### src/rtl/mem_load_store_master.sv
// Load/store initiator for the on-chip memory interface. It takes one byte-addressed request
// at a time, steers store data onto byte lanes, extends load data, and aborts when no ack arrives.
module mem_load_store_master #(
    parameter int XLEN           = 32,
    parameter int MEM_ADDR_BITS  = 16,
    parameter int TIMEOUT_CYCLES = 15
) (
    input  logic                     clk,
    input  logic                     sync_reset,
    input  logic                     req_valid,
    output logic                     req_ready,
    input  logic                     req_is_store,
    input  logic [2:0]               req_width,
    input  logic [31:0]              req_addr,
    input  logic [XLEN-1:0]          req_wdata,
    output logic [MEM_ADDR_BITS-1:0] mem_addr,
    output logic                     mem_read_en,
    output logic [XLEN/8-1:0]        mem_write_en,
    output logic [XLEN-1:0]          mem_write_data,
    input  logic [XLEN-1:0]          mem_read_data,
    input  logic                     mem_read_ack,
    input  logic                     mem_write_ack,
    output logic                     rsp_valid,
    output logic [XLEN-1:0]          rsp_rdata,
    output logic                     rsp_misaligned,
    output logic                     rsp_timeout
);
    localparam int LANES = XLEN / 8;

    typedef enum logic [2:0] {IDLE, RD_ISSUE, RD_WAIT, WR_ACTIVE, RESP} state_t;

    state_t                   state_r, state_s;
    logic [2:0]               width_r, width_s;
    logic [1:0]               lo_r, lo_s;
    logic [7:0]               cnt_r, cnt_s;
    logic                     ready_s, read_en_s, rsp_valid_s, mis_s, to_s;
    logic [MEM_ADDR_BITS-1:0] addr_s;
    logic [LANES-1:0]         write_en_s;
    logic [XLEN-1:0]          wdata_s, rdata_s;
    logic                     unused_s;

    assign unused_s = ^req_addr[31:MEM_ADDR_BITS+2];

    function automatic logic is_illegal(input logic is_store, input logic [2:0] width,
                                        input logic [1:0] lo);
        logic bad;
        case (width)
            3'b000:  bad = 1'b0;
            3'b001:  bad = lo[0];
            3'b010:  bad = (lo != 2'b00);
            3'b100:  bad = is_store;
            3'b101:  bad = is_store | lo[0];
            default: bad = 1'b1;
        endcase
        return bad;
    endfunction

    function automatic logic [LANES-1:0] lane_enables(input logic [2:0] width,
                                                      input logic [1:0] lo);
        logic [LANES-1:0] one;
        logic [LANES-1:0] two;
        logic [LANES-1:0] en;
        one = {{(LANES-1){1'b0}}, 1'b1};
        two = {{(LANES-2){1'b0}}, 2'b11};
        case (width[1:0])
            2'b00:   en = one << lo;
            2'b01:   en = two << {lo[1], 1'b0};
            2'b10:   en = {LANES{1'b1}};
            default: en = {LANES{1'b0}};
        endcase
        return en;
    endfunction

    function automatic logic [XLEN-1:0] steer_data(input logic [2:0] width,
                                                   input logic [XLEN-1:0] wdata);
        logic [XLEN-1:0] d;
        case (width[1:0])
            2'b00:   d = {LANES{wdata[7:0]}};
            2'b01:   d = {(LANES/2){wdata[15:0]}};
            default: d = wdata;
        endcase
        return d;
    endfunction

    // Lane shift uses the full low address; halfwords are already known to be aligned.
    function automatic logic [XLEN-1:0] extract(input logic [2:0] width, input logic [1:0] lo,
                                                input logic [XLEN-1:0] rd);
        logic [XLEN-1:0] sh;
        logic [XLEN-1:0] v;
        sh = rd >> {lo, 3'b000};
        case (width)
            3'b000:  v = {{(XLEN-8){sh[7]}}, sh[7:0]};
            3'b100:  v = {{(XLEN-8){1'b0}}, sh[7:0]};
            3'b001:  v = {{(XLEN-16){sh[15]}}, sh[15:0]};
            3'b101:  v = {{(XLEN-16){1'b0}}, sh[15:0]};
            3'b010:  v = rd;
            default: v = {XLEN{1'b0}};
        endcase
        return v;
    endfunction

    // Next-state and next-output logic; every output is registered from these values.
    always_comb begin
        state_s     = state_r;
        width_s     = width_r;
        lo_s        = lo_r;
        cnt_s       = cnt_r;
        addr_s      = mem_addr;
        read_en_s   = 1'b0;
        write_en_s  = mem_write_en;
        wdata_s     = mem_write_data;
        rsp_valid_s = 1'b0;
        rdata_s     = {XLEN{1'b0}};
        mis_s       = 1'b0;
        to_s        = 1'b0;
        case (state_r)
            IDLE: begin
                if (req_valid) begin
                    width_s = req_width;
                    lo_s    = req_addr[1:0];
                    if (is_illegal(req_is_store, req_width, req_addr[1:0])) begin
                        state_s     = RESP;
                        rsp_valid_s = 1'b1;
                        mis_s       = 1'b1;
                    end else if (req_is_store) begin
                        state_s    = WR_ACTIVE;
                        addr_s     = req_addr[MEM_ADDR_BITS+1:2];
                        write_en_s = lane_enables(req_width, req_addr[1:0]);
                        wdata_s    = steer_data(req_width, req_wdata);
                        cnt_s      = 8'd0;
                    end else begin
                        state_s   = RD_ISSUE;
                        addr_s    = req_addr[MEM_ADDR_BITS+1:2];
                        read_en_s = 1'b1;
                        cnt_s     = 8'd0;
                    end
                end else begin
                    state_s = IDLE;
                end
            end
            RD_ISSUE: begin
                state_s = RD_WAIT;
                cnt_s   = cnt_r + 8'd1;
            end
            RD_WAIT: begin
                if (mem_read_ack) begin
                    state_s     = RESP;
                    rsp_valid_s = 1'b1;
                    rdata_s     = extract(width_r, lo_r, mem_read_data);
                end else if (cnt_r == 8'(TIMEOUT_CYCLES)) begin
                    state_s     = RESP;
                    rsp_valid_s = 1'b1;
                    to_s        = 1'b1;
                end else begin
                    cnt_s = cnt_r + 8'd1;
                end
            end
            WR_ACTIVE: begin
                if (mem_write_ack) begin
                    state_s     = RESP;
                    rsp_valid_s = 1'b1;
                    write_en_s  = {LANES{1'b0}};
                end else if (cnt_r == 8'(TIMEOUT_CYCLES)) begin
                    state_s     = RESP;
                    rsp_valid_s = 1'b1;
                    to_s        = 1'b1;
                    write_en_s  = {LANES{1'b0}};
                end else begin
                    cnt_s = cnt_r + 8'd1;
                end
            end
            RESP: begin
                state_s = IDLE;
            end
            default: begin
                state_s    = IDLE;
                write_en_s = {LANES{1'b0}};
            end
        endcase
        ready_s = (state_s == IDLE);
    end

    // State, request context and registered outputs, with synchronous reset.
    always_ff @(posedge clk) begin
        if (sync_reset) begin
            state_r        <= IDLE;
            width_r        <= 3'b000;
            lo_r           <= 2'b00;
            cnt_r          <= 8'd0;
            req_ready      <= 1'b1;
            mem_addr       <= {MEM_ADDR_BITS{1'b0}};
            mem_read_en    <= 1'b0;
            mem_write_en   <= {LANES{1'b0}};
            mem_write_data <= {XLEN{1'b0}};
            rsp_valid      <= 1'b0;
            rsp_rdata      <= {XLEN{1'b0}};
            rsp_misaligned <= 1'b0;
            rsp_timeout    <= 1'b0;
        end else begin
            state_r        <= state_s;
            width_r        <= width_s;
            lo_r           <= lo_s;
            cnt_r          <= cnt_s;
            req_ready      <= ready_s;
            mem_addr       <= addr_s;
            mem_read_en    <= read_en_s;
            mem_write_en   <= write_en_s;
            mem_write_data <= wdata_s;
            rsp_valid      <= rsp_valid_s;
            rsp_rdata      <= rdata_s;
            rsp_misaligned <= mis_s;
            rsp_timeout    <= to_s;
        end
    end
endmodule

### config.mk
export PLATFORM = asap7
export DESIGN_NAME = mem_load_store_master
export DESIGN_NICKNAME = d
export VERILOG_FILES = /design/src/rtl/mem_load_store_master.sv
export SDC_FILE = /design/constraint.sdc
export NUM_CORES = 1
export LEC_CHECK = 0
export BUFFER_PORTS_ARGS = -buffer_cell BUFx2_ASAP7_75t_R
export CORE_MARGIN = 1
export CORE_UTILIZATION = 57
export CORNER = TC
export DETAILED_ROUTE_END_ITERATION = 6
export GPL_ROUTABILITY_DRIVEN = 0
export PLACE_DENSITY = 0.95
export SLEW_MARGIN = 20
export SYNTH_ARGS = -nofsm -noshare
export SYNTH_HDL_FRONTEND = slang
export SYNTH_SLANG_ARGS = --single-unit
### constraint.sdc
# times in ps, capacitances in fF
create_clock -name clk -period 450 [get_ports clk]
set_input_delay 22.5 -clock clk [delete_from_list [all_inputs] [get_ports clk]]
set_output_delay 22.5 -clock clk [all_outputs]
set_load 1 [all_outputs]
### asap7_excerpts/config.mk
# Some lines of asap7/config.mk
# The design's config.mk overrides what is set with ?=.
export DONT_USE_CELLS          = *x1p*_ASAP7* *xp*_ASAP7*
export DONT_USE_CELLS          += SDF* ICG*
export MIN_ROUTING_LAYER       ?= M2
export MIN_CLK_ROUTING_LAYER   ?= M4
export MAX_ROUTING_LAYER       ?= M7
### asap7_excerpts/tech.lef
# Some lines of asap7/lef/asap7_tech_1x_201209.lef
LAYER M2
  TYPE ROUTING ;
  DIRECTION HORIZONTAL ;
  WIDTH 0.018 ;
  PITCH 0.045 0.036 ;
END M2
LAYER M3
  TYPE ROUTING ;
  DIRECTION VERTICAL ;
  PITCH 0.036 ;
  WIDTH 0.018 ;
END M3
LAYER M4
  TYPE ROUTING ;
  DIRECTION HORIZONTAL ;
  PITCH 0.048 ;
  WIDTH 0.024 ;
END M4
LAYER M5
  TYPE ROUTING ;
  DIRECTION VERTICAL ;
  PITCH 0.048 ;
  WIDTH 0.024 ;
END M5
LAYER M6
  TYPE ROUTING ;
  DIRECTION HORIZONTAL ;
  PITCH 0.064 ;
  WIDTH 0.032 ;
END M6
LAYER M7
  TYPE ROUTING ;
  DIRECTION VERTICAL ;
  PITCH 0.064 ;
  WIDTH 0.032 ;
  TYPE ROUTING ;
  DIRECTION VERTICAL ;
END M7
# Some lines of asap7/lef/asap7sc7p5t_28_R_1x_220121a.lef
SITE asap7sc7p5t
  CLASS CORE ;
  SIZE 0.054 BY 0.270 ;
END asap7sc7p5t
### asap7_excerpts/setRC.tcl
# Some lines of asap7/setRC.tcl
# Resistance in kohm and capacitance in fF, per um of wire. Final timing uses extracted values instead.
set_layer_rc -layer M2 -resistance 4.62311E-02 -capacitance 1.84542E-01
set_layer_rc -layer M3 -resistance 3.63251E-02 -capacitance 1.53955E-01
set_layer_rc -layer M4 -resistance 2.03083E-02 -capacitance 1.89434E-01
set_layer_rc -layer M5 -resistance 1.93005E-02 -capacitance 1.71593E-01
set_layer_rc -layer M6 -resistance 1.18619E-02 -capacitance 1.76146E-01
set_layer_rc -layer M7 -resistance 1.25311E-02 -capacitance 1.47030E-01
set_wire_rc -signal -resistance 3.23151E-02 -capacitance 1.73323E-01
set_wire_rc -clock -resistance 5.13971E-02 -capacitance 1.44549E-01
### asap7_excerpts/cells.lib
/* Excerpt of the cell library that the flow read, with its values unchanged. Cells: for some kinds
   of gate, the type with the most instances after synthesis of run 1. Some cells of the worst setup
   path after synthesis of run 1 are included. Some of that path's arcs have their delay table, with
   only the index points near the path's slews and loads. Where several tables fit an arc's edges,
   the slowest sets its delay; tables that set no delay on this path are left out. All files have
   the units and conditions of the first. Everything else is left out. */
/* asap7/lib/NLDM/asap7sc7p5t_AO_RVT_TT_nldm_211120.lib.gz */
library (asap7sc7p5t_AO_RVT_TT_nldm_211120) {
  delay_model : table_lookup;
  capacitive_load_unit (1,ff);
  leakage_power_unit : "1pW";
  time_unit : "1ps";
  voltage_unit : "1V";
  nom_temperature : 25;
  nom_voltage : 0.7;
  operating_conditions (PVT_0P7V_25C) {
    process : 1;
    temperature : 25;
    voltage : 0.7;
  }
  lu_table_template (delay_template_7x7_x1) {
    variable_1 : input_net_transition;
    variable_2 : total_output_net_capacitance;
  }
  cell (AO221x2_ASAP7_75t_R) {
    area : 0.16038;
    pin (Y) {
      direction : output;
      function : "(A1 * A2) + (B1 * B2) + (C)";
      max_capacitance : 92.16;
      timing () {
        related_pin : "A2";
        timing_sense : positive_unate;
        timing_type : combinational;
        when : "(A1 * !B1 * !B2 * !C)";
        cell_rise (delay_template_7x7_x1) {
          index_1 ("20, 40, 80");
          index_2 ("1.44, 2.88, 5.76");
          values ( \
            "34.6651, 38.8477, 45.8218", \
            "39.5176, 43.5745, 50.671", \
            "47.4874, 51.7965, 58.8605" \
          );
        }
      }
    }
    pin (A1) {
      direction : input;
      capacitance : 0.47135;
    }
    pin (A2) {
      direction : input;
      capacitance : 0.437134;
    }
    pin (B1) {
      direction : input;
      capacitance : 0.517559;
    }
    pin (B2) {
      direction : input;
      capacitance : 0.484716;
    }
    pin (C) {
      direction : input;
      capacitance : 0.481283;
    }
  }
}
/* asap7/lib/NLDM/asap7sc7p5t_INVBUF_RVT_TT_nldm_220122.lib.gz */
library (asap7sc7p5t_INVBUF_RVT_TT_nldm_211120) {
  cell (INVx1_ASAP7_75t_R) {
    area : 0.04374;
    leakage_power () {
      value : 51.1588;
    }
    pin (Y) {
      direction : output;
      function : "!A";
      max_capacitance : 46.08;
    }
    pin (A) {
      direction : input;
      capacitance : 0.619928;
    }
  }
}
/* asap7/lib/NLDM/asap7sc7p5t_OA_RVT_TT_nldm_211120.lib.gz */
library (asap7sc7p5t_OA_RVT_TT_nldm_211120) {
  lu_table_template (delay_template_7x7_x1) {
    variable_1 : input_net_transition;
    variable_2 : total_output_net_capacitance;
  }
  cell (OA211x2_ASAP7_75t_R) {
    area : 0.11664;
    leakage_power () {
      value : 158.446;
    }
    pin (Y) {
      direction : output;
      function : "(A1 * B * C) + (A2 * B * C)";
      max_capacitance : 92.16;
      timing () {
        related_pin : "B";
        timing_sense : positive_unate;
        timing_type : combinational;
        when : "(A1 * A2 * C)";
        cell_fall (delay_template_7x7_x1) {
          index_1 ("10, 20");
          index_2 ("1.44, 2.88, 5.76");
          values ( \
            "36.8354, 40.8781, 47.2683", \
            "40.1358, 44.159, 50.5925" \
          );
        }
      }
    }
    pin (A1) {
      direction : input;
      capacitance : 0.488092;
    }
    pin (A2) {
      direction : input;
      capacitance : 0.516908;
    }
    pin (B) {
      direction : input;
      capacitance : 0.393812;
    }
    pin (C) {
      direction : input;
      capacitance : 0.404454;
    }
  }
}
/* asap7/lib/NLDM/asap7sc7p5t_SEQ_RVT_TT_nldm_220123.lib */
library (asap7sc7p5t_SEQ_RVT_TT_nldm_220123) {
  lu_table_template (delay_template_7x7) {
    variable_1 : input_net_transition;
    variable_2 : total_output_net_capacitance;
  }
  cell (DFFHQNx1_ASAP7_75t_R) {
    area : 0.2916;
    leakage_power () {
      value : 229.737;
    }
    pin (QN) {
      direction : output;
      function : "IQN";
      max_capacitance : 46.08;
      timing () {
        related_pin : "CLK";
        timing_sense : non_unate;
        timing_type : rising_edge;
        cell_fall (delay_template_7x7) {
          index_1 ("5, 10");
          index_2 ("2.88, 5.76, 11.52");
          values ( \
            "58.9449, 71.3712, 92.0028", \
            "60.6831, 73.1098, 93.7363" \
          );
        }
      }
    }
    pin (CLK) {
      direction : input;
      capacitance : 0.474736;
    }
    pin (D) {
      direction : input;
      capacitance : 0.558822;
    }
    ff (IQN,IQNN) {
      clocked_on : "CLK";
      next_state : "!D";
    }
  }
}
/* asap7/lib/NLDM/asap7sc7p5t_SIMPLE_RVT_TT_nldm_211120.lib.gz */
library (asap7sc7p5t_SIMPLE_RVT_TT_nldm_211120) {
  lu_table_template (delay_template_7x7_x1) {
    variable_1 : input_net_transition;
    variable_2 : total_output_net_capacitance;
  }
  cell (AND2x2_ASAP7_75t_R) {
    area : 0.08748;
    leakage_power () {
      value : 149.786;
    }
    pin (Y) {
      direction : output;
      function : "(A * B)";
      max_capacitance : 92.16;
    }
    pin (A) {
      direction : input;
      capacitance : 0.483326;
    }
    pin (B) {
      direction : input;
      capacitance : 0.526322;
    }
  }
  cell (NAND2x1_ASAP7_75t_R) {
    area : 0.08748;
    leakage_power () {
      value : 91.2355;
    }
    pin (Y) {
      direction : output;
      function : "(!A) + (!B)";
      max_capacitance : 46.08;
    }
    pin (A) {
      direction : input;
      capacitance : 0.990183;
    }
    pin (B) {
      direction : input;
      capacitance : 0.990331;
    }
  }
  cell (OR5x1_ASAP7_75t_R) {
    area : 0.11664;
    pin (Y) {
      direction : output;
      function : "(A) + (B) + (C) + (D) + (E)";
      max_capacitance : 46.08;
      timing () {
        related_pin : "C";
        timing_sense : positive_unate;
        timing_type : combinational;
        cell_fall (delay_template_7x7_x1) {
          index_1 ("20, 40");
          index_2 ("0.72, 1.44");
          values ( \
            "46.1618, 50.6988", \
            "50.0224, 54.5835" \
          );
        }
      }
    }
    pin (A) {
      direction : input;
      capacitance : 0.516661;
    }
    pin (B) {
      direction : input;
      capacitance : 0.469667;
    }
    pin (C) {
      direction : input;
      capacitance : 0.468006;
    }
    pin (D) {
      direction : input;
      capacitance : 0.468636;
    }
    pin (E) {
      direction : input;
      capacitance : 0.505944;
    }
  }
}
* Word level (Yosys, flattened, before mapping)
Cells that the tools add are included.
** Cells by class
- Reduce and logical (&&, ||, !) cells :: 16
- Add/sub/neg operators :: 1
- Bitwise logic cells :: 7
- Eq/ne operators :: 21
- Shift-type cells :: 3
- Multiplexer cells :: 35
** Operator list (number)
- 32-bit case mux with 5 select lines :: 1
- 32-bit case mux with 2 select lines :: 1
- 8-bit two-way mux :: 5
- 8-bit case mux with 4 select lines :: 1
- 32-bit by 5-bit >> shifter with 16-bit output :: 1
- 4-bit case mux with 3 select lines :: 2
- 4-bit two-way mux :: 5
- 3-bit equality test (second input constant) :: 5
- 3-bit two-way mux :: 5
- 3-bit by 2-bit equality test with 1-bit output (second input constant) :: 4
- 3-bit logical NOT :: 4
- 3-bit case mux with 4 select lines :: 1
- 1-bit two-way mux :: 10
- 2-bit != test (second input constant) :: 5
- 5-bit AND reduction :: 2
- 3-bit by 1-bit equality test with 1-bit output (second input constant) :: 3
- 8-bit by 1-bit adder with 8-bit output (second input constant) :: 1
- 8-bit by 4-bit equality test with 1-bit output (second input constant) :: 1
- 1-bit inverter :: 6
- 3-bit OR reduction :: 2
- 1-bit case mux with 5 select lines :: 1
- 4-bit AND reduction :: 1
- 4-bit nonzero test :: 1
- 4-bit OR reduction :: 1
- 14 further kinds :: 14
** Word-level totals
- Output and inout bits :: 89
- Logic and storage cells :: 96
- Register bits :: 105
- Bits of input ports :: 105

* Logic depth before layout (Yosys ltp)
Gate-level depths: netlist of run 1.
- Word-level depth :: 8
- Mapped depth :: 8
- Depth with buffers taken out :: 5

* Worst setup path after synthesis of run 1
Ideal clock, no wire load.
- Path type :: flip-flop to flip-flop
- Start :: reg cnt_r[0]
- End :: reg cnt_r[2]
- Cell stages (with the launch flop) :: 6
- Clock period less this slack :: 286.5 ps
- Data required time :: 429.7 ps
- Setup time :: 20.3 ps
- Setup slack :: 163.5 ps
- Data arrival time :: 266.2 ps
- Buffers on the path :: 0
- Cell sequence :: DFFHQNx1 OR4x2 OR5x1 OA211x2 AOI21x1 AO221x2
** On the way
- Word-level cells in the longest chain between the ends :: 4
- Elaborated cells between the ends (all ways) :: 6
- Those cells by class :: add/sub (1); eq/ne (1); mux (4)
** Ends and longest elaborated chain
- from (decl) :: RTL line 35 : logic [7:0] cnt_r, cnt_s;
- from (signal assigned) :: RTL line 203 : cnt_r <= cnt_s;
- 8-bit by 1-bit adder with 8-bit output / 8-bit by 4-bit equality test with 1-bit output (equally long branches)
- 8-bit two-way mux :: RTL line 150, 163
- 8-bit two-way mux, on equally long branches :: RTL line 159, 146
- 8-bit case mux with 4 select lines (*) :: RTL line 116 : case (state_r)
Mark *: on every way between the ends. The rest lies on a longest branch, timed or not. The select of a mux whose other input is x is not followed.
A chain may end at the register's enable or synchronous reset.

* Worst setup path after layout of run 1
- Start :: reg state_r[1]
- End :: reg mem_write_data[13]
** On the way
- Word-level cells in the longest chain between the ends :: 2
** Ends and longest elaborated chain
- from (decl) :: RTL line 32 : state_t state_r, state_s;
- from (signal assigned) :: RTL line 200 : state_r <= state_s;
- 3-bit logical NOT :: RTL line 116
- 4-bit AND reduction (no source line)
- to (signal assigned) :: RTL line 194 : mem_write_data <= {XLEN{1'b0}};
- to (signal assigned) :: RTL line 208 : mem_write_data <= wdata_s;
- to (decl) :: RTL line 19 : output logic [XLEN-1:0] mem_write_data,
Every way passes these cells.

* Use of the excerpt's cells after synthesis of run 1
** Cells by type
- INVx1 :: number 136, area of all instances 5.949 um^2
- DFFHQNx1 :: number 105, area of all instances 30.618 um^2
- OA211x2 :: number 58, area of all instances 6.765 um^2
- AND2x2 :: number 48, area of all instances 4.199 um^2
- NAND2x1 :: number 48, area of all instances 4.199 um^2
- AO221x2 :: number 1, area of all instances 0.160 um^2
- OR5x1 :: number 1, area of all instances 0.117 um^2
- other types (35) :: number 253, area of all instances 26.769 um^2
- total :: number 650, area of all instances 78.776 um^2

* Cell delays on the worst setup path before layout of run 1
Ideal clock, no wire load.
** Launch
- Path type :: flip-flop to flip-flop
- Clock arrival at the launching flip-flop :: 0.0 ps
** Arc by arc
- DFFHQNx1 :: pins CLK -> QN, transitions rise -> fall, slew at the input 0.0 ps, fanout 5, output load 3.39 fF, cell delay 59.4 ps, output arrival 59.4 ps
- OR4x2 :: pins A -> Y, transitions fall -> fall, slew at the input 38.2 ps, fanout 7, output load 4.31 fF, cell delay 57.1 ps, output arrival 116.5 ps
- OR5x1 :: pins C -> Y, transitions fall -> fall, slew at the input 27.6 ps, fanout 1, output load 0.39 fF, cell delay 45.5 ps, output arrival 162.1 ps
- OA211x2 :: pins B -> Y, transitions fall -> fall, slew at the input 13.7 ps, fanout 3, output load 2.81 fF, cell delay 41.9 ps, output arrival 203.9 ps
- AOI21x1 :: pins A1 -> Y, transitions fall -> rise, slew at the input 20.3 ps, fanout 6, output load 3.64 fF, cell delay 25.3 ps, output arrival 229.3 ps
- AO221x2 :: pins A2 -> Y, transitions rise -> rise, slew at the input 39.6 ps, fanout 1, output load 0.56 fF, cell delay 36.9 ps, output arrival 266.2 ps
** At the end point
- Data arrival time :: 266.2 ps
- Data required time :: 429.7 ps
- Setup slack :: 163.5 ps

==> results of run 1 <==
==> worst min path at each step <==
stage | to | slack (ps) | cells past startpoint | from
2_1_floorplan | mem_read_en$_SDFF_PP0_ | 30 | 2 | req_is_store
3_3_place_gp | mem_read_en$_SDFF_PP0_ | 53 | 3 | req_is_store
3_5_place_dp | mem_read_en$_SDFF_PP0_ | 53 | 3 | req_is_store
4_1_cts | rsp_misaligned$_SDFF_PP0_ | 0.04 | 3 | req_valid
5_1_grt | mem_write_data[15]$_SDFFE_PP0P_ | 1 | 4 | req_wdata[7]
6_report | mem_write_data[15]$_SDFFE_PP0P_ | 4 | 4 | req_wdata[7]
==> synthesized netlist by cell type, types with 2 or more instances <==
master / instances
OA21x2: 42
BUFx3: 6
AND2x2: 48
OR2x2: 8
AO22x1: 8
BUFx2: 33
NAND2x1: 48
AO211x2: 4
OR3x1: 13
AO21x1: 31
AND4x1: 5
OA22x2: 2
OA211x2: 58
INVx1: 136
AND5x1: 3
BUFx6f: 4
DFFHQNx1: 105
AND3x1: 22
AO221x1: 4
NOR2x1: 14
OAI21x1: 4
AO32x1: 16
OR4x1: 2
AO222x2: 8
AOI211x1: 9
==> power breakdown <==
part / switching (mW) / total [mW] / internal, mW / leakage, nW
logic: 0.0744 / 0.157 / 0.0821 / 65.9
registers: 0.0112 / 0.306 / 0.295 / 23.2
clock network: 0.104 / 0.155 / 0.0507 / 2.12
total: 0.189 / 0.617 / 0.428 / 91.2
==> flip-flops by register name, indices dropped and copies added (netlist names) <==
name and cells:
rsp_misaligned 1, lo_r 2, mem_write_en 4, req_ready 1, mem_addr 16, width_r 3, rsp_timeout 1, cnt_r 8
mem_write_data 32, rsp_rdata 32, mem_read_en 1, state_r 3, rsp_valid 1
==> stage by stage <==
stage	hold slack, ps	utilization, %
after global placement	52.8	66.7
after detailed placement	53.4	66.7
final	4.21	73.1
after CTS	0.0421	72.9
after global routing	1.19	73.1
after floorplan	30.1	-
==> worst min-delay path: stages <==
cell,delay [ps]
BUFx2,20
NAND2x1,13
OA211x2,24
AOI211x1,10
==> logic make-up after synthesis <==
| kind of cell | count (synthesis) | share of synthesized area (%) |
|---|---|---|
| AOI/OAI and AO/OA | 191 | 28.7 |
| buffers and inverters | 184 | 12.9 |
| and+or+nand+nor | 169 | 19.3 |
| DFF | 105 | 38.9 |
| adders and majority gates | 1 | 0.167 |
==> final cells by class <==
class	count	area, sq um
Tap cell	86	2.51
Timing Repair Buffer	275	20.1
Fill cell	567	36.6
Clock inverter	6	1.12
Sequential cell	105	30.6
Multi-Input combinational cell	361	38.0
Clock buffer	10	1.04
Inverter	137	6.01
==> metal layers <==
layer	track usage, %	vias up	routed length (um)
M5	4.28	0	80
M7	0	-	0
M1	-	2653	-
M4	5.10	97	253
M2	24.8	3513	615
M6	0	0	0
M3	24.5	557	932
==> timing repair <==
| item | in CTS | in global routing |
|---|---|---|
| setup buffers | 0 | 0 |
| hold endpoints to repair | 62 | 3 |
| hold buffers | 86 | 3 |
==> impl_metrics.env, run 1 <==
export IMPL_dieArea_sq_um=189
export IMPL_reg2reg_depth=6
export IMPL_grt_ovfl_total=0
export IMPL_power_density_nw_per_um2=6210
export IMPL_dpl_cell_count=875
export IMPL_clk_pin_slew_ps=33
export IMPL_final_nets=994
export IMPL_syn_nets=755
export IMPL_ir_drop_mv=2.63
export IMPL_reg2reg_to="mem_write_data[13]$_SDFFE_PP0P_"
export IMPL_cts_root_buf="BUFx4"
export IMPL_maxCapViolCount=0
export IMPL_r2r_start="state_r[1]$_SDFF_PP0_"
export IMPL_grt_usage_pct=12.0
export IMPL_fin_total_pwr_mw=0.617
export IMPL_finalInstanceArea_sq_um=99.4
export IMPL_worstPathArrival_ps=423
export IMPL_area_delta_synth_final_pct=26.2
export IMPL_min_path_type="in -> reg"
export IMPL_drt_iter0_drc=192
export IMPL_required_ps=503
export IMPL_crit_path_end_kind="flop"
export IMPL_fin_crit_sh_pct=82.1
export IMPL_core_area_sq_um=136
export IMPL_slew_limit_headroom_pct=39.0
export IMPL_drc=0
export IMPL_htree_levels=3
export IMPL_totalWireLength_um=1880
export IMPL_cts_tree="built"
export IMPL_crit_family="compound AO/OA/AOI/OAI gates"
export IMPL_async_flop_share_pct=0
export IMPL_path_depth=6
export IMPL_start_util_pct=57.9
export IMPL_p_leak_nw=91.2
export IMPL_num_antenna_cells=0
export IMPL_tightest_slew_ps=195
export IMPL_reg2reg_slack_ps=81
export IMPL_drive_gt1_share_pct=52.5
export IMPL_final_cell_mix="268 x BUFx2, 136 x INVx1, 105 x DFFHQNx1"
export IMPL_dr_pass1_iters=6
export IMPL_crit_end="mem_write_data[13]$_SDFFE_PP0P_"
export IMPL_clock_latency_ps=68
export IMPL_postRouteAntennaNets=0
export IMPL_slowest_delay_ps=92
export IMPL_yosysTopAreaCell="DFFHQNx1"
export IMPL_fin_ws_ps=80.7
export IMPL_hold_viol=0
export IMPL_placed_area_sq_um=90.8
export IMPL_synth_top_area_share_pct=38.9
export IMPL_cts_sinks=105
export IMPL_outcome="finished clean"
export IMPL_post_cts_resize_count=0
export IMPL_final_common_cell="BUFx2"
export IMPL_yosysSeqAreaShare_pct=38.9
export IMPL_dp_hpwl_um=1270
export IMPL_yosysUniqueCellTypes=42
export IMPL_num_rows=43
export IMPL_preCtsSetupSlack_ps=105
export IMPL_worstPathMaxFanout=25
export IMPL_crit_type="reg -> reg"
export IMPL_cts_max_path_buffers=2
export IMPL_startpoint="state_r[1]$_SDFF_PP0_"
export IMPL_finalSetupTns_ps=0
export IMPL_startpoint_type="flop"
export IMPL_grt_max_degree=49
export IMPL_grt_pass1_vias=6428
export IMPL_yosys_warnings=1
export IMPL_die_width_um=13.8
export IMPL_crit_chain="NAND3x1 > AO211x2 > NOR2x2 > OA211x2 > BUFx2 > AOI211x1"
export IMPL_wire_per_inst_um=1.92
export IMPL_setup_violations=0
export IMPL_synthCells=650
export IMPL_max_freq_ghz=2.71
export IMPL_synth_seq_cells=105
export IMPL_cpMaxStageDelayCell="DFFHQNx1"
export IMPL_timing_critical_path_buf_inv=1
export IMPL_via_per_inst=6.96
export IMPL_finClkSkew_ps=4.84
export IMPL_synthFlopType="DFFHQNx1"
export IMPL_boundaryPins=194
export IMPL_syn_area_per_cell_sq_um=0.121
export IMPL_vias=6820
export IMPL_io_buffers=179
export IMPL_rsz0062_at_grt="no"
export IMPL_grt_pass1_wl_um=3010
export IMPL_cts_made_buffers=9
export IMPL_syn_area_sq_um=78.8
export IMPL_die_h_um=13.8
export IMPL_instances_no_fill=980
export IMPL_period_needed_ps=369
export IMPL_synth_area_leaders="DFFHQNx1 39%, OA211x2 8.6%, INVx1 7.6%"
export IMPL_drv_slew=0
(Power assumes the default switching activity.)
==> inputs of run 2 (changes only) <==
Settings changed: CORE_UTILIZATION 57 to 53, PLACE_DENSITY 0.95 to 0.9.
Clock period 450 ps to 364 ps, I/O delays scaled along.
==> run 2 against run 1 <==
Effect of this change: worst hold slack lost 1.2 ps; final cell count grew 0.71%; largest power group unchanged; critical path depth did not move.
==> impl_metrics.env, run 2 (same netlist as run 1, synthesis figures left out) <==
export IMPL_holdCritStartpoint="mem_read_data[2]"
export IMPL_num_antenna_cells=0
export IMPL_reg2reg_depth=6
export IMPL_required_ps=416
export IMPL_crit_path_end_kind="flop"
export IMPL_finClkSkew_ps=5.18
export IMPL_tightest_slew_ps=183
export IMPL_die_h_um=14.2
export IMPL_clk_pin_slew_ps=31
export IMPL_crit_family="compound AO/OA/AOI/OAI gates"
export IMPL_fin_ws_ps=38.1
export IMPL_dp_hpwl_um=1260
export IMPL_fin_crit_sh_pct=89.5
export IMPL_cts_tree="built"
export IMPL_core_area_sq_um=144
export IMPL_cts_max_path_buffers=2
export IMPL_placed_area_sq_um=91.0
export IMPL_grt_max_degree=45
export IMPL_via_per_inst=6.76
export IMPL_min_path_type="in -> reg"
export IMPL_drc=0
export IMPL_postRouteAntennaNets=0
export IMPL_instances_no_fill=987
export IMPL_reg2reg_slack_ps=38
export IMPL_max_freq_ghz=3.07
export IMPL_crit_chain="NAND3x1 > AO211x2 > NOR2x2 > OA211x2 > BUFx2 > AOI211x1"
export IMPL_slowest_delay_ps=90
export IMPL_final_nets=1001
export IMPL_grt_pass1_vias=6409
export IMPL_dieArea_sq_um=201
export IMPL_hold_end="rsp_rdata[2]$_SDFF_PP0_"
export IMPL_finalInstanceArea_sq_um=99.7
export IMPL_dr_pass1_iters=4
export IMPL_totalWireLength_um=1860
export IMPL_wire_per_inst_um=1.88
export IMPL_cpMaxStageDelayCell="DFFHQNx1"
export IMPL_ir_drop_mv=2.63
export IMPL_final_cell_mix="273 x BUFx2, 136 x INVx1, 105 x DFFHQNx1"
export IMPL_worstPathMaxFanout=25
export IMPL_hold_viol=0
export IMPL_timing_critical_path_buf_inv=1
export IMPL_clock_latency_ps=67
export IMPL_largestRegisters="mem_write_data x32, rsp_rdata x32, mem_addr x16"
export IMPL_start_util_pct=54.6
export IMPL_vias=6675
export IMPL_rsz0062_at_grt="no"
export IMPL_setup_violations=0
export IMPL_drv_slew=0
export IMPL_reg2reg_to="mem_write_data[12]$_SDFFE_PP0P_"
export IMPL_fill_cells=680
export IMPL_p_leak_nw=92.2
export IMPL_area_delta_synth_final_pct=26.6
export IMPL_grt_pass1_wl_um=2910
export IMPL_hold_ws_ps=3.03
export IMPL_finalSetupTns_ps=0
export IMPL_r2r_start="state_r[1]$_SDFF_PP0_"
export IMPL_htree_levels=3
export IMPL_fin_util_pct=69.1
export IMPL_power_density_nw_per_um2=7790
export IMPL_io_buffers=179
export IMPL_cts_root_buf="BUFx4"
export IMPL_grt_ovfl_total=0
export IMPL_startpoint_type="flop"
export IMPL_drive_gt1_share_pct=52.7
export IMPL_period_needed_ps=326
export IMPL_drt_iter0_drc=175
export IMPL_cts_made_buffers=9
export IMPL_worstPathArrival_ps=378
export IMPL_min_path_cells=4
export IMPL_dpl_cell_count=879
export IMPL_grt_usage_pct=11.3
export IMPL_crit_type="reg -> reg"
export IMPL_maxCapViolCount=0
export IMPL_fin_total_pwr_mw=0.777
export IMPL_final_common_cell="BUFx2"
export IMPL_slew_limit_headroom_pct=42.8
export IMPL_preCtsSetupSlack_ps=42.5
export IMPL_cts_sinks=105
export IMPL_die_width_um=14.2
export IMPL_outcome="finished clean"
export IMPL_cts_setup_buffers=0
export IMPL_boundaryPins=194
export IMPL_num_rows=44
[run 2: how the worst max path moves through the flow]
stage	startpoint	to	slack, ps	cells past startpoint
floorplan	cnt_r[0]$_SDFFE_PP0P_	cnt_r[2]$_SDFFE_PP0P_	78	5
global placement	cnt_r[0]$_SDFFE_PP0P_	cnt_r[2]$_SDFFE_PP0P_	46	5
detailed placement	cnt_r[0]$_SDFFE_PP0P_	cnt_r[2]$_SDFFE_PP0P_	43	5
CTS	cnt_r[0]$_SDFFE_PP0P_	cnt_r[2]$_SDFFE_PP0P_	42	5
global route	state_r[1]$_SDFF_PP0_	mem_write_data[13]$_SDFFE_PP0P_	31	6
finish	state_r[1]$_SDFF_PP0_	mem_write_data[12]$_SDFFE_PP0P_	38	6
[run 2: cell type report]
class                      instances  area [sq um]  area share [%]
multi-input combinational        361          38.0            38.1
sequential                       105          30.6            30.7
tap                               88          2.57            2.57
clock buffer                      12          1.68            1.68
timing repair buffer             282          20.7            20.7
clock inverter                     2         0.219           0.219
inverter                         137          6.01            6.02
[run 2: report_power, final]
group / switching (mW) / internal [mW] / total [mW]
clock network: 0.112 / 0.0924 / 0.205
logic: 0.0921 / 0.103 / 0.195
registers: 0.0126 / 0.365 / 0.377
total: 0.217 / 0.559 / 0.777
[run 2: per-layer routing]
| metal | wire [um] | vias up | global-route usage [%] |
|---|---|---|---|
| M5 | 70 | 0 | 3.24 |
| M1 | - | 2665 | - |
| M6 | 0 | 0 | 0 |
| M2 | 590 | 3378 | 22.6 |
| M4 | 286 | 80 | 5.97 |
| M7 | 0 | - | 0 |
| M3 | 910 | 552 | 23.3 |
[run 2: what timing repair did]
item	4_1_cts	5_1_grt
hold buffers	88	6
hold endpoints to repair	64	6
resized for setup	0	0
endpoints found under the setup margin	0	0
[run 2: tightest hold or removal path, cell delays in order]
cell,delay [ps]
BUFx2,15
BUFx2,19
AO32x1,18
AND2x2,18
